<file path="src/rtl/float_addsub_pipe_if.sv">
// Operand/result stream bundle for the pipelined binary32 adder/subtractor.
interface float_addsub_pipe_if;
  logic        in_valid;
  logic        in_ready;
  logic        op;
  logic [31:0] v1;
  logic [31:0] v2;
  logic        out_valid;
  logic        out_ready;
  logic [31:0] vres;

  modport master (
    output in_valid, op, v1, v2, out_ready,
    input  in_ready, out_valid, vres
  );

  modport slave (
    input  in_valid, op, v1, v2, out_ready,
    output in_ready, out_valid, vres
  );
endinterface

</file>
<file path="src/rtl/float_addsub_pipe.sv">
// Four-stage IEEE-754 binary32 add/subtract (unpack, align, add, normalize/round)
// with a single global stall; every stage advances together.
module float_addsub_pipe #(
  parameter bit FTZ = 1'b1
) (
  input  logic               clk,
  input  logic               rst_n,
  float_addsub_pipe_if.slave bus
);

  localparam logic [31:0] QNAN = 32'h7FC0_0000;

  logic adv;
  assign adv          = !(bus.out_valid && !bus.out_ready);
  assign bus.in_ready = adv;

  // S1 unpack / classify / swap
  logic        sa, sb, swap, nan_a, nan_b, inf_a, inf_b;
  logic [7:0]  ea, eb;
  logic [23:0] ma, mb;
  logic        spec_c;
  logic [31:0] sval_c;

  always_comb begin
    sa    = bus.v1[31];
    sb    = bus.v2[31] ^ bus.op;
    nan_a = (bus.v1[30:23] == 8'hFF) && (bus.v1[22:0] != '0);
    nan_b = (bus.v2[30:23] == 8'hFF) && (bus.v2[22:0] != '0);
    inf_a = (bus.v1[30:23] == 8'hFF) && (bus.v1[22:0] == '0);
    inf_b = (bus.v2[30:23] == 8'hFF) && (bus.v2[22:0] == '0);
    // Zero/subnormal inputs use exponent 1 so subnormals align without a special path
    if (bus.v1[30:23] == '0) begin
      ea = 8'd1;
      ma = FTZ ? '0 : {1'b0, bus.v1[22:0]};
    end else begin
      ea = bus.v1[30:23];
      ma = {1'b1, bus.v1[22:0]};
    end
    if (bus.v2[30:23] == '0) begin
      eb = 8'd1;
      mb = FTZ ? '0 : {1'b0, bus.v2[22:0]};
    end else begin
      eb = bus.v2[30:23];
      mb = {1'b1, bus.v2[22:0]};
    end
    swap   = {eb, mb} > {ea, ma};
    spec_c = 1'b1;
    if (nan_a || nan_b || (inf_a && inf_b && (sa != sb))) sval_c = QNAN;
    else if (inf_a)                                        sval_c = {sa, 8'hFF, 23'd0};
    else if (inf_b)                                        sval_c = {sb, 8'hFF, 23'd0};
    else begin
      spec_c = 1'b0;
      sval_c = '0;
    end
  end

  logic        s1_v, s1_sign, s1_sub, s1_spec;
  logic [7:0]  s1_exp, s1_diff;
  logic [23:0] s1_ml, s1_ms;
  logic [31:0] s1_sval;

  // S2 align with sticky collection
  logic [53:0] ext;
  logic [26:0] as_c;

  always_comb begin
    ext = {s1_ms, 3'b000, 27'd0} >> s1_diff;
    if (s1_diff >= 8'd27) as_c = {26'd0, |s1_ms};
    else                  as_c = {ext[53:28], ext[27] | (|ext[26:0])};
  end

  logic        s2_v, s2_sign, s2_sub, s2_spec;
  logic [7:0]  s2_exp;
  logic [26:0] s2_al, s2_as;
  logic [31:0] s2_sval;

  logic        s3_v, s3_sign, s3_sub, s3_spec;
  logic [7:0]  s3_exp;
  logic [27:0] s3_sum;
  logic [31:0] s3_sval;

  // S4 normalize / round / pack
  logic [4:0]  lzc;
  logic [26:0] m27;
  logic [8:0]  e9;
  logic        rnd;
  logic [31:0] pk, res_c;

  always_comb begin
    lzc = 5'd27;
    for (int unsigned i = 0; i < 27; i++)
      if (s3_sum[i]) lzc = 5'(26 - i);
    if (s3_sum[27]) begin
      m27 = {s3_sum[27:2], s3_sum[1] | s3_sum[0]};
      e9  = {1'b0, s3_exp} + 9'd1;
    end else if ({3'd0, lzc} < s3_exp) begin
      m27 = s3_sum[26:0] << lzc;
      e9  = {1'b0, s3_exp} - {4'd0, lzc};
    end else begin
      // Underflow: shift only down to exponent 1 and encode as subnormal (exp field 0)
      m27 = s3_sum[26:0] << (s3_exp - 8'd1);
      e9  = '0;
    end
    rnd = m27[2] & (m27[1] | m27[0] | m27[3]);
    pk  = {e9, m27[25:3]} + {31'd0, rnd};
    if (s3_spec)                   res_c = s3_sval;
    else if (s3_sum == '0)         res_c = {s3_sub ? 1'b0 : s3_sign, 31'd0};
    else if (FTZ && !m27[26])      res_c = {s3_sign, 31'd0};
    else if (pk[31:23] >= 9'd255)  res_c = {s3_sign, 8'hFF, 23'd0};
    else                           res_c = {s3_sign, pk[30:0]};
  end

  logic        s4_v;
  logic [31:0] vres_r;
  assign bus.out_valid = s4_v;
  assign bus.vres      = vres_r;

  always_ff @(posedge clk) begin
    if (!rst_n) begin
      s1_v   <= 1'b0;
      s2_v   <= 1'b0;
      s3_v   <= 1'b0;
      s4_v   <= 1'b0;
      vres_r <= '0;
    end else if (adv) begin
      s1_v    <= bus.in_valid;
      s1_sign <= swap ? sb : sa;
      s1_sub  <= sa ^ sb;
      s1_exp  <= swap ? eb : ea;
      s1_diff <= swap ? (eb - ea) : (ea - eb);
      s1_ml   <= swap ? mb : ma;
      s1_ms   <= swap ? ma : mb;
      s1_spec <= spec_c;
      s1_sval <= sval_c;

      s2_v    <= s1_v;
      s2_sign <= s1_sign;
      s2_sub  <= s1_sub;
      s2_exp  <= s1_exp;
      s2_al   <= {s1_ml, 3'b000};
      s2_as   <= as_c;
      s2_spec <= s1_spec;
      s2_sval <= s1_sval;

      s3_v    <= s2_v;
      s3_sign <= s2_sign;
      s3_sub  <= s2_sub;
      s3_exp  <= s2_exp;
      s3_sum  <= s2_sub ? ({1'b0, s2_al} - {1'b0, s2_as}) : ({1'b0, s2_al} + {1'b0, s2_as});
      s3_spec <= s2_spec;
      s3_sval <= s2_sval;

      s4_v <= s3_v;
      if (s3_v) vres_r <= res_c;
    end
  end

endmodule

</file>
<file path="src/flat_wrapper.sv">
// flat-port wrapper written by rule: the top's interface ports become plain ports
module float_addsub_pipe_flat 
#(
  parameter bit FTZ = 1'b1
)
  (clk, rst_n, bus_in_valid, bus_op, bus_v1, bus_v2, bus_out_ready, bus_in_ready, bus_out_valid, bus_vres);
  float_addsub_pipe_if bus_i ();
  input  logic clk;
  input  logic rst_n;
  input wire logic [$bits(bus_i.in_valid)-1:0] bus_in_valid;
  input wire logic [$bits(bus_i.op)-1:0] bus_op;
  input wire logic [$bits(bus_i.v1)-1:0] bus_v1;
  input wire logic [$bits(bus_i.v2)-1:0] bus_v2;
  input wire logic [$bits(bus_i.out_ready)-1:0] bus_out_ready;
  output wire logic [$bits(bus_i.in_ready)-1:0] bus_in_ready;
  output wire logic [$bits(bus_i.out_valid)-1:0] bus_out_valid;
  output wire logic [$bits(bus_i.vres)-1:0] bus_vres;
  assign bus_i.in_valid = bus_in_valid;
  assign bus_i.op = bus_op;
  assign bus_i.v1 = bus_v1;
  assign bus_i.v2 = bus_v2;
  assign bus_i.out_ready = bus_out_ready;
  assign bus_in_ready = bus_i.in_ready;
  assign bus_out_valid = bus_i.out_valid;
  assign bus_vres = bus_i.vres;
  float_addsub_pipe #(.FTZ(FTZ)) u_core (.clk(clk), .rst_n(rst_n), .bus(bus_i));
endmodule
</file>
<file path="config.mk">
export PLATFORM = asap7
export DESIGN_NAME = float_addsub_pipe_flat
export DESIGN_NICKNAME = d
export VERILOG_FILES = /design/src/rtl/float_addsub_pipe_if.sv /design/src/rtl/float_addsub_pipe.sv /design/src/flat_wrapper.sv
export SDC_FILE = /design/constraint.sdc
export NUM_CORES = 1
export LEC_CHECK = 0
export ABC_AREA = 1
export BUFFER_PORTS_ARGS = -buffer_cell BUFx2_ASAP7_75t_R
export CAP_MARGIN = 10
export CORE_ASPECT_RATIO = 1.2
export CORE_UTILIZATION = 30
export CORNER = TC
export DETAILED_ROUTE_END_ITERATION = 8
export GPL_TIMING_DRIVEN = 0
export PLACE_DENSITY = 0.56
export SLEW_MARGIN = 10
export SYNTH_ARGS = -nofsm -noshare
export SYNTH_HDL_FRONTEND = slang
export SYNTH_SLANG_ARGS = --single-unit
</file>
<file path="constraint.sdc">
# times in ps, capacitances in fF
create_clock -name clk -period 2510 [get_ports clk]
set_clock_uncertainty 15 [all_clocks]
set_input_delay 0 -clock clk [delete_from_list [all_inputs] [get_ports clk]]
set_output_delay 0 -clock clk [all_outputs]
set_load 2 [all_outputs]
</file>
* Yosys cells after proc, flatten, opt, wreduce, memory -nomap -nowiden
Index checks and enable logic that the tools add are counted.
Widths: inputs -> output; s select.
** Word-level totals
- Bits in registers :: 300
- Input port bits :: 69
- Output and inout port bits :: 34
- Logic and storage cells :: 127
** Cells by class
- $add $sub $neg :: 8
- Magnitude comparators :: 4
- Eq/ne operators :: 3
- Shift-type cells :: 3
- Multiplexer cells :: 50
- Bitwise logic cells :: 8
- Reductions and logical operators :: 23
** Operators by type and width (number)
- $mux 32 :: 4
- $mux 24 :: 4
- $mux 5 :: 16
- $mux 31 :: 2
- $mux 27 :: 2
- $shr 54x8->54 :: 1
- $logic_not 23->1 :: 2
- $reduce_bool 23->1 :: 2
- $add 32x1->32 :: 1
- $gt 32x32->1 :: 1
- $mux 4 :: 8
- $mux 8 :: 4
- $add 27x27->28 :: 1
- $logic_not 28->1 :: 1
- $mux 28 :: 1
- $sub 27x27->28 :: 1
- $reduce_or 27->1 :: 1
- $shl 27x5->27 :: 1
- $shl 27x8->27 :: 1
- $reduce_or 24->1 :: 1
- $mux 9 :: 2
- $eq 8x8->1 const B :: 2
- $logic_not 8->1 :: 2
- $sub 8x8->8 :: 2
- other kinds (18) :: 36

* Logic depth before layout (Yosys ltp)
Gate-level depths: netlist (run 1).
- Depth after elaboration :: 39
- Depth in mapped cells :: 39
- Depth with buffers taken out :: 36

* Worst setup path after synthesis (run 1)
No wires, ideal clock.
- Kind :: flip-flop to flip-flop
- Start point :: register u_core.s3_sum[11]
- End point :: register u_core.vres_r[13], in the netlist u_core.bus.vres[13]
- Library setup time :: 21.1 ps
- Arrival :: 823.3 ps
- Data required time :: 2473.9 ps
- Slack :: 1650.6 ps
- Cell stages (with the launch flop) :: 35
- Path buffers :: 3
- Clock period less this slack :: 859.4 ps
- Cells stage by stage :: DFFHQNx1 > AND2x4 > INVx2 > OR3x1 > OA21x2 > OR3x1 > NAND2x1 > NAND2x1 > XOR2x2 > INVx1 > OR3x2 > NOR2x2 > OAI21x1 > NAND2x2 > NAND2x2 > NAND2x1 > OAI21x1 > INVx4 > BUFx12f > BUFx12f > OAI21x1 > NAND3x1 > NOR2x1 > AOI21x1 > OAI21x1 > NOR2x1 > NAND2x1 > NOR2x2 > XOR2x2 > NAND2x1 > NOR2x1 > AOI21x1 > BUFx12f > NAND3x2 > AOI21x1
** On the way
- Cells in the longest elaborated chain, start to end :: 28
- Elaborated cells between the ends (all ways) :: 34
- Those cells by class :: add/sub: 2; order compare: 2; shift: 2; mux: 24; bitwise: 3; reduce/logical: 1
** Ends and longest elaborated chain
- from (decl) :: RTL line float_addsub_pipe.sv:79 : logic [27:0] s3_sum;
- from (signal assigned) :: RTL line float_addsub_pipe.sv:149 : s3_sum <= s2_sub ? ({1'b0, s2_al} - {1'b0, s2_as}) : ({1'b0, s2_al} + {1'b0, s2_as});
- $mux 5 (16 in series) :: RTL line float_addsub_pipe.sv:92 : if (s3_sum[i]) lzc = 5'(26 - i);
- $lt 5x8->1 or $shl 27x5->27 (tied branches) :: RTL line float_addsub_pipe.sv:96, float_addsub_pipe.sv:97
- $mux 27 :: RTL line float_addsub_pipe.sv:96 : end else if ({3'd0, lzc} < s3_exp) begin
- $mux 27 :: RTL line float_addsub_pipe.sv:93 : if (s3_sum[27]) begin
- $or 1x1->1 (2 in series) :: RTL line float_addsub_pipe.sv:104 : rnd = m27[2] & (m27[1] | m27[0] | m27[3]);
- $and 1x1->1 :: RTL line float_addsub_pipe.sv:104
- $add 32x1->32 :: RTL line float_addsub_pipe.sv:105 : pk = {e9, m27[25:3]} + {31'd0, rnd};
- $ge 9x8->1 :: RTL line float_addsub_pipe.sv:109 : else if (pk[31:23] >= 9'd255) res_c = {s3_sign, 8'hFF, 23'd0};
- $mux 31 :: RTL line float_addsub_pipe.sv:109
- $mux 31 :: RTL line float_addsub_pipe.sv:108 : else if (FTZ && !m27[26]) res_c = {s3_sign, 31'd0};
- $mux 32 (*) :: RTL line float_addsub_pipe.sv:107 : else if (s3_sum == '0) res_c = {s3_sub ? 1'b0 : s3_sign, 31'd0};
- $mux 32 (*) :: RTL line float_addsub_pipe.sv:106 : if (s3_spec) res_c = s3_sval;
- to (signal assigned) :: RTL line float_addsub_pipe.sv:154 : if (s3_v) vres_r <= res_c;
- to (decl) :: RTL line float_addsub_pipe.sv:114 : logic [31:0] vres_r;
Mark *: on every way between the ends. The rest lies on a longest branch, timed or not.
A chain may end at the register's enable or synchronous reset.

* Worst setup path in the final report (run 1)
- Start point :: register u_core.s3_sum[11]
- End point :: register u_core.vres_r[4], in the netlist u_core.bus.vres[4]
Same word-level chain as after synthesis.

==> results_dict.tcl, run 1 <==
set metrics [dict create \
    drt_iter0_drc 461 \
    num_vias 24200 \
    clk_latency_ps 89 \
    routedWlPerCell_um 2.48 \
    die_area_um2 1140 \
    synth_fp_nets 2807 \
    netlist.area_leader.share 0.202 \
    grt-ovfl-total 0 \
    vdd_ir_drop_max_uv 686 \
    p_int_uw 426 \
    regArea_um2 61.2 \
    p_clk_frac 0.099 \
    tns_ps 0 \
    grt_pass1_wl_um 12600 \
    r2r_slack_ps 1527 \
    slowest_delay_ps 84 \
    ys_top_cells_by_area "DFFHQNx1, NOR2x1, AO21x1, OAI21x1, AOI21x1" \
    cts_tree "done" \
    hp-class "in2reg" \
    vias_per_cell 7.05 \
    synthArstFlopShare 0 \
    switching_power_uw 432 \
    rsz0062_at_grt "no" \
    power_density_nw_per_um2 2500 \
    drive_gt1_frac 0.281 \
    cp_max_fo 10 \
    area_growth_pct 13.6 \
    post-place-ws_ps 1541 \
    ys_ff_latch 210 \
    yosys.area.top_type "DFFHQNx1" \
    hold_viol 0 \
    syn_area_um2 303 \
    slowest_stage "DFFHQNx1" \
    slew_viol_final 0 \
    syn_avg_cell_area_um2 0.111 \
    cp-start-kind "register" \
    cts.clk_slew.worst_paths_ps 19 \
    routed_wl_um 8510 \
    crit_top_cell "NAND2x1" \
    arrival_ps 1036 \
    die_w_um 31.0 \
    postCtsSetupBuffers 0 \
    synthCells 2735 \
    grt_pass1_vias 22000 \
    worstSetupPathType "reg2reg" \
    crit_buf_inv 7 \
    cp_top_family "simple AND/OR/NAND/NOR gates" \
    nets 3175 \
    critPathCaptureType "register" \
    place.gp.congestion 0.628 \
    pwr-share-seq 0.172 \
    setup-violations-final 0 \
    drt_drc_violations_left 0 \
    fp.dieH_um 36.8 \
    diodes 0 \
    cts_resized 0 \
    dr_wl_m4_um 424 \
    fill_cells 4971 \
    m3_length_um 4700 \
    start_util 0.302 \
    wl_m2_um 3150 \
    layout_setup_ws_ps 1527 \
    swShare 0.503 \
    cts_sinks 210 \
    timing.fmax_ghz 1.02 \
    cts_hold_buffers 249 \
    stdcell_count 3432 \
    synth_warnings 1 \
    io_buffer_count 102 \
    grt_max_degree 24 \
    grt_use_total 0.0880 \
    period_share 0.392 \
    synth_cell_type_count 47 \
    core_um2 1000 \
    firstDrtPassIters 6 \
    p_comb_frac 0.728 \
    ant_nets 0 \
    synthFlopType "DFFHQNx1" \
    drv_cap 0 \
    layout_min_cycle_time_ps 983 \
    dp_hpwl_um 7050 \
    cp.required_ps 2563 \
    cts_buffers 15 \
    worst_pin_slew_ps 126 \
    status "finished, final reports clean" \
    slew-limit-headroom 0.607 \
    ys_seq_area_frac 0.202 \
    root_buffer "BUFx8" \
    multi_input_area_um2 208 \
    ios 103 \
    cts_buffer_depth 3 \
    p_leak_nw 276 \
    htreeDepth 1 \
    num_rows 128 \
    dp_cells 3158 \
]
-- synth_stat cells, drive strengths merged, types with 57 or more instances --
master,number
BUF,159
INV,400
OAI21,231
AO21,392
OA21,57
XOR2,62
NAND3,75
NOR2,411
AOI21,182
AND2,113
NAND2,158
DFFHQN,210
AND3,61
-- path summary, 6_finish.rpt --
check	startpoint	end	depth (start not counted)
worst max-delay path	u_core.s3_sum[11]	u_core.bus.vres[4]	35
worst min-delay path	bus_in_valid	u_core.s1_v	7
worst max register to register	u_core.s3_sum[11]	u_core.bus.vres[4]	35
worst min register to register	u_core.s1_ml[16]	u_core.s1_ml[16]	1
-- cell type report --
class,count,area share
flip-flops and latches,210,0.178
well taps,321,0.0272
multi-input cells,1966,0.606
repair buffers,351,0.0744
inverters,400,0.0514
plain buffers,159,0.0446
clock inverters,4,0.00293
clock buffers,21,0.0154
-- registers in the layout, summed over array words and instances (netlist names), 24 cells and up --
name,cells
u_core.s1_ml,24
u_core.s2_al,24
u_core.bus.vres,32
u_core.s1_ms,24
u_core.s2_as,27
u_core.s3_sum,28
-- worst min-delay path, cell delays in order --
cell    delay, ps
BUFx2          15
BUFx2          17
BUFx2          17
OA21x2         22
BUFx2          17
OA21x2         15
BUFx2          17
-- cells by family after synthesis --
kind of cell | synth area share
fa+ha+maj | 0.00680
compound gates | 0.333
simple gates | 0.306
buf+inv | 0.109
xor+xnor | 0.0435
flops | 0.202
-- layout by cell type (no fill, tap or decap), types with 59 or more instances in the layout --
| master | count |
|---|---|
| INVx1 | 390 |
| OAI21x1 | 231 |
| AO21x1 | 392 |
| XOR2x2 | 62 |
| BUFx2 | 461 |
| NOR2x1 | 400 |
| DFFHQNx1 | 210 |
| AND2x2 | 111 |
| NAND2x1 | 141 |
| AOI21x1 | 182 |
| AND3x1 | 59 |
-- power by group through the flow --
stage                     Combinational (mW)  Sequential [mW]  Clock (mW)
after floorplan                        0.539            0.147           0
after global placement                 0.614            0.151           0
after detailed placement               0.615            0.151           0
after CTS                              0.624            0.148      0.0862
after global routing                   0.651            0.149      0.0892
final                                  0.625            0.148      0.0853
-- metal layers --
layer	share of wire	track usage	vias to the layer above
M4	0.050	0.0107	118
M2	0.37	0.184	13300
M7	0	0	-
M5	0.028	0.0162	0
M1	-	-	9762
M3	0.55	0.209	1013
M6	0	0	0
-- through the flow --
step           hold WS, ps  power [mW]  utilization  area, um2
2_1_floorplan        -11.9       0.686            -        303
3_3_place_gp          18.0       0.765        0.319        319
3_5_place_dp          18.9       0.766        0.319        319
4_1_cts              0.213       0.858        0.344        344
5_1_grt               2.83       0.889        0.344        344
6_report              3.89       0.858        0.344        344
Power figures use the tool's default switching activity.
==> run 2: changes to the inputs <==
==> constraint.sdc (replaced) <==
# times in ps, capacitances in fF
create_clock -name clk -period 920 [get_ports clk]
set_clock_uncertainty 15 [all_clocks]
set_input_delay 0 -clock clk [delete_from_list [all_inputs] [get_ports clk]]
set_output_delay 0 -clock clk [all_outputs]
set_load 2 [all_outputs]
==> run 2 against run 1 <==
Compared with the run above:
- sequential share of layout area is 0.50 points lower
- sequential power grew to 2.7 times the previous value
- via count is 2.1% higher
- cell count is 2.4% higher
- critical path depth is 1 higher
- die area stayed put
- maximum frequency is 9.1% higher
- count of clock-buffer cells in the layout stayed put
- critical endpoint is now u_core.bus.vres[0]
==> results_dict.tcl, run 2 (synthesized netlist as in run 1, its figures left out) <==
set metrics [dict create \
    status "finished, final reports clean" \
    routed_wl_um 8610 \
    cts_tree "done" \
    final_cell_mix "BUFx2, NOR2x1, AO21x1, INVx1, OAI21x1" \
    stdcell_count 3516 \
    r2r_cells 36 \
    num_rows 128 \
    drt_iter0_drc 394 \
    drive_gt1_frac 0.308 \
    cp_max_fo 8 \
    arrival_ps 953 \
    startpoint "u_core.s3_sum[11]" \
    grtUsagem4 0.0107 \
    grt-ovfl-total 0 \
    critPathCaptureType "register" \
    cts_buffers 15 \
    r2r_slack_ps 19 \
    io_buffer_count 102 \
    rsz0062_at_grt "yes" \
    grt_pass1_wl_um 12700 \
    grt_max_degree 24 \
    rr_startpoint "u_core.s3_sum[11]" \
    slew_viol_final 0 \
    hold_viol 0 \
    clk_latency_ps 89 \
    worst_pin_slew_ps 125 \
    hold-path-cell-count 7 \
    top_usage_layer "M3" \
    worstSetupPathType "reg2reg" \
    mostFrequentLayoutCell "BUFx2" \
    placed_area_um2 319 \
    setup-violations-final 0 \
    cp.required_ps 972 \
    ant_nets 0 \
    place.gp.congestion 0.628 \
    post-place-ws_ps -49.0 \
    cts_buffer_depth 3 \
    vdd_ir_drop_max_uv 1940 \
    nets 3259 \
    layout_min_cycle_time_ps 901 \
    cts.clk_slew.worst_paths_ps 19 \
    slowest_delay_ps 61 \
    fp.dieH_um 36.8 \
    slowest_stage "DFFHQNx2" \
    drv_cap 0 \
    vias_per_cell 7.03 \
    routedWlPerCell_um 2.45 \
    largest_reg_flops 32 \
    cts_sinks 210 \
    fill_cells 4976 \
    htreeDepth 1 \
    die_w_um 31.0 \
    core_um2 1000 \
    grt_use_total 0.0881 \
    firstDrtPassIters 6 \
    power_density_nw_per_um2 6980 \
    grt_pass1_vias 22000 \
    hold_start "bus_in_valid" \
    hp-class "in2reg" \
    area_growth_pct 17.0 \
    dp_cells 3158 \
    grtUsagem3 0.209 \
    worstReg2RegEnd "u_core.bus.vres[0]" \
    die_area_um2 1140 \
    hold_end "u_core.s1_v" \
    timing.fmax_ghz 1.11 \
    layout_setup_ws_ps 18.7 \
    start_util 0.302 \
    slew-limit-headroom 0.610 \
    grtUsagem2 0.184 \
    p_leak_nw 293 \
    ios 103 \
    diodes 0 \
    root_buffer "BUFx8" \
    cp-start-kind "register" \
    postLayoutCellArea_um2 354 \
    drt_drc_violations_left 0 \
    period_share 0.980 \
    num_vias 24700 \
    dp_hpwl_um 7050 \
]
run 2: cell count changes in the layout (fill, tap and decap cells not counted), sizes merged:
cell | previous run | this run
BUF | 531 | 615
run 2: how the worst max path moves through the flow:
stage,end,slack (ps)
2_1_floorplan,u_core.bus.vres[13],61
3_3_place_gp,u_core.bus.vres[4],-51
3_5_place_dp,u_core.bus.vres[5],-49
4_1_cts,u_core.bus.vres[18],6
5_1_grt,u_core.bus.vres[16],-13
6_report,u_core.bus.vres[0],19
run 2: metal layers:
metal / vias to the layer above / wire [um]
M5: 0 / 243
M1: 9924 / -
M7: - / 0
M3: 1063 / 4770
M4: 121 / 457
M2: 13600 / 3150
M6: 0 / 0
run 2: critical path: cells and delay by family (launching register included):
family | cells | cell delay, ps
xor+xnor | 1 | 43
compound gates | 10 | 215
flops | 1 | 61
buf+inv | 7 | 154
simple gates | 18 | 373
run 2: per-stage QoR:
stage          hold slack, ps  setup TNS, ps  power, mW  utilization
2_1_floorplan           -11.9              0       1.87            -
3_3_place_gp             18.0          -1056       2.09        0.319
3_5_place_dp             18.9          -1006       2.09        0.319
4_1_cts                 0.213              0       2.35        0.345
5_1_grt                  2.83           -197       2.56        0.354
6_report                 4.03              0       2.47        0.354
run 2: final cells by class:
cell class              count  area (um2)  area share
multi-input cells        1966         210       0.592
flip-flops and latches    210        61.3       0.173
repair buffers            435        33.4      0.0944
inverters                 400        17.8      0.0502
plain buffers             159        16.2      0.0456
well taps                 321        9.36      0.0264
clock buffers              21        5.31      0.0150
clock inverters             4        1.01     0.00284
run 2: power breakdown:
part / switching [mW] / leakage (nW) / total, mW / internal [mW]
sequential: 0.0492 / 47.8 / 0.400 / 0.351
clock: 0.109 / 9.01 / 0.233 / 0.124
combinational: 1.06 / 236 / 1.84 / 0.778
total: 1.22 / 293 / 2.47 / 1.25
run 2: repair_timing:
| item | 4_1_cts | 5_1_grt |
|---|---|---|
| hold endpoints to repair | 86 | 0 |
| gates resized for setup | 4 | 44 |
| pin swaps | 2 | 76 |
| cloned | 0 | 2 |
| endpoints found under the setup margin | 23 | 23 |
| hold buffers | 249 | 0 |
| setup buffers | 9 | 73 |
==> run 3: changes to the inputs <==
--- a/config.mk
+++ b/config.mk
@@ -11,9 +11,9 @@
 export CORE_ASPECT_RATIO = 1.2
 export CORE_UTILIZATION = 30
 export CORNER = TC
+export CTS_CLUSTER_DIAMETER = 15
 export DETAILED_ROUTE_END_ITERATION = 8
 export GPL_TIMING_DRIVEN = 0
-export PLACE_DENSITY = 0.56
 export SLEW_MARGIN = 10
 export SYNTH_ARGS = -nofsm -noshare
 export SYNTH_HDL_FRONTEND = slang
==> run 3 against run 2 <==
Compared with the run above:
- cell count about the same
- power decreased by 0.70%
- register-to-register slack improved by 2 ps
- via count about the same
- critical path type unchanged
- highest routed layer is now M7
==> results_dict.tcl, run 3 (synthesized netlist as in run 1, its figures left out) <==
set metrics [dict create \
    post-place-ws_ps -50.4 \
    path_depth 38 \
    grt_use_total 0.0865 \
    hp-class "in2reg" \
    root_buffer "BUFx8" \
    drt_iter0_drc 387 \
    num_vias 24700 \
    grt_pass1_wl_um 12500 \
    ios 103 \
    start_util 0.302 \
    final_util 0.353 \
    worstSetupPathType "reg2reg" \
    timing.fmax_ghz 1.11 \
    mostFrequentLayoutCell "BUFx2" \
    cts.clk_slew.worst_paths_ps 18 \
    slew_viol_final 0 \
    htreeDepth 1 \
    grt-ovfl-total 0 \
    r2r_slack_ps 21 \
    layout_min_cycle_time_ps 899 \
    switching_power_mw 1.20 \
    cts_buffers 14 \
    place.gp.congestion 0.641 \
    drt_drc_violations_left 0 \
    ant_nets 0 \
    cp.required_ps 976 \
    routed_wl_um 8470 \
    layout_setup_ws_ps 21.0 \
    p_clk_frac 0.097 \
    setup-violations-final 0 \
    slowest_stage "DFFHQNx2" \
    hold-path-cell-count 8 \
    crit_buf_inv 9 \
    die_area_um2 1140 \
    power_density_nw_per_um2 6940 \
    area_growth_pct 16.8 \
    slowest_delay_ps 62 \
    drive_gt1_frac 0.305 \
    io_buffer_count 102 \
    grt_max_degree 23 \
    cp_top_family "simple AND/OR/NAND/NOR gates" \
    cp-start-kind "register" \
    slew-limit-headroom 0.613 \
    vias_per_cell 7.04 \
    vdd_ir_drop_max_uv 2070 \
    dp_hpwl_um 6880 \
    cts_buffer_depth 3 \
    arrival_ps 955 \
    worst_pin_slew_ps 124 \
    swShare 0.489 \
    crit_top_cell "NAND2x1" \
    grt_pass1_vias 22400 \
    rsz0062_at_grt "yes" \
    r2r_cells 38 \
    largest_reg_flops 32 \
    hold_viol 0 \
    cts_tree "done" \
    p_comb_frac 0.739 \
    period_share 0.977 \
    pwr-share-seq 0.164 \
    nets 3257 \
    drv_cap 0 \
    die_w_um 31.0 \
    firstDrtPassIters 6 \
    holdWs_ps 5.24 \
    cts_sinks 210 \
    num_rows 128 \
    critPathCaptureType "register" \
    cp_max_fo 6 \
    p_leak_nw 294 \
    core_um2 1000 \
    final_cell_mix "BUFx2, NOR2x1, AO21x1, INVx1, OAI21x1" \
    clk_latency_ps 89 \
    diodes 0 \
    p_int_mw 1.25 \
    status "finished, final reports clean" \
    routedWlPerCell_um 2.41 \
    fp.dieH_um 36.8 \
]
==> run 3: changes by cell type in the layout (fill, tap and decap cells not counted), moves of 2 or more <==
cell / before / now
NAND2x1: 138 / 140
BUFx3: 83 / 86
NAND2x2: 20 / 18
BUFx4f: 16 / 12
NOR2x1: 392 / 394
BUFx24: 1 / 3
BUFx12f: 13 / 15
NAND3x1: 49 / 52
NOR2x2: 19 / 17
NAND3x2: 26 / 23
==> run 3: path summary, 6_finish.rpt <==
| kind | start | to |
|---|---|---|
| setup / recovery | u_core.s3_sum[11] | u_core.bus.vres[20] |
| hold / removal | bus_v1[31] | u_core.s1_sign |
| setup reg to reg | u_core.s3_sum[11] | u_core.bus.vres[20] |
| hold reg to reg | u_core.s1_sign | u_core.s1_sign |
==> run 3: worst min-delay path, delay by kind of cell <==
family / cells / cell delay, ps
buffers and inverters: 6 / 96
AO/OA/AOI/OAI: 2 / 26
==> run 3: area by class of cell <==
type / count / area, um2
buffer: 159 / 16.5
clock inverter: 1 / 0.379
timing repair buffer: 434 / 33.1
fill: 4920 / 647
multi-input combinational: 1966 / 209
inverter: 400 / 17.8
clock buffer: 23 / 5.93
tap: 321 / 9.36
sequential: 210 / 61.3
==> run 3: metrics by stage <==
step                instances  TNS, ps  instance area [um2]  power [mW]
floorplan                2735        0                  303        1.87
finish                   3514        0                  353        2.45
global route             3514    -17.7                  353        2.53
CTS                      3439        0                  345        2.36
global placement         3158     -977                  319        2.08
detailed placement       3158    -1030                  319        2.09
==> run 3: power groups by stage <==
stage / logic [mW] / clock network [mW] / registers (mW)
after floorplan: 1.47 / 0 / 0.402
after detailed placement: 1.67 / 0 / 0.413
after CTS: 1.71 / 0.239 / 0.402
final: 1.81 / 0.237 / 0.402
after global placement: 1.67 / 0 / 0.412
after global routing: 1.88 / 0.246 / 0.405
==> run 3: routing by layer <==
layer	up-vias	GRT usage	wire length, um
M1	9922	-	-
M2	13600	0.181	3060
M3	1051	0.206	4680
M4	146	0.00968	496
M5	4	0.0157	232
M6	4	0.000326	3
M7	-	0.000485	5
==> run 3: timing repair <==
action | CTS | global route
resized for setup | 5 | 41
hold endpoints to repair | 85 | 0
endpoints found under the setup margin | 23 | 23
setup buffers | 9 | 72
pin swaps | 2 | 46
gates cloned | 0 | 3
hold buffers | 248 | 0
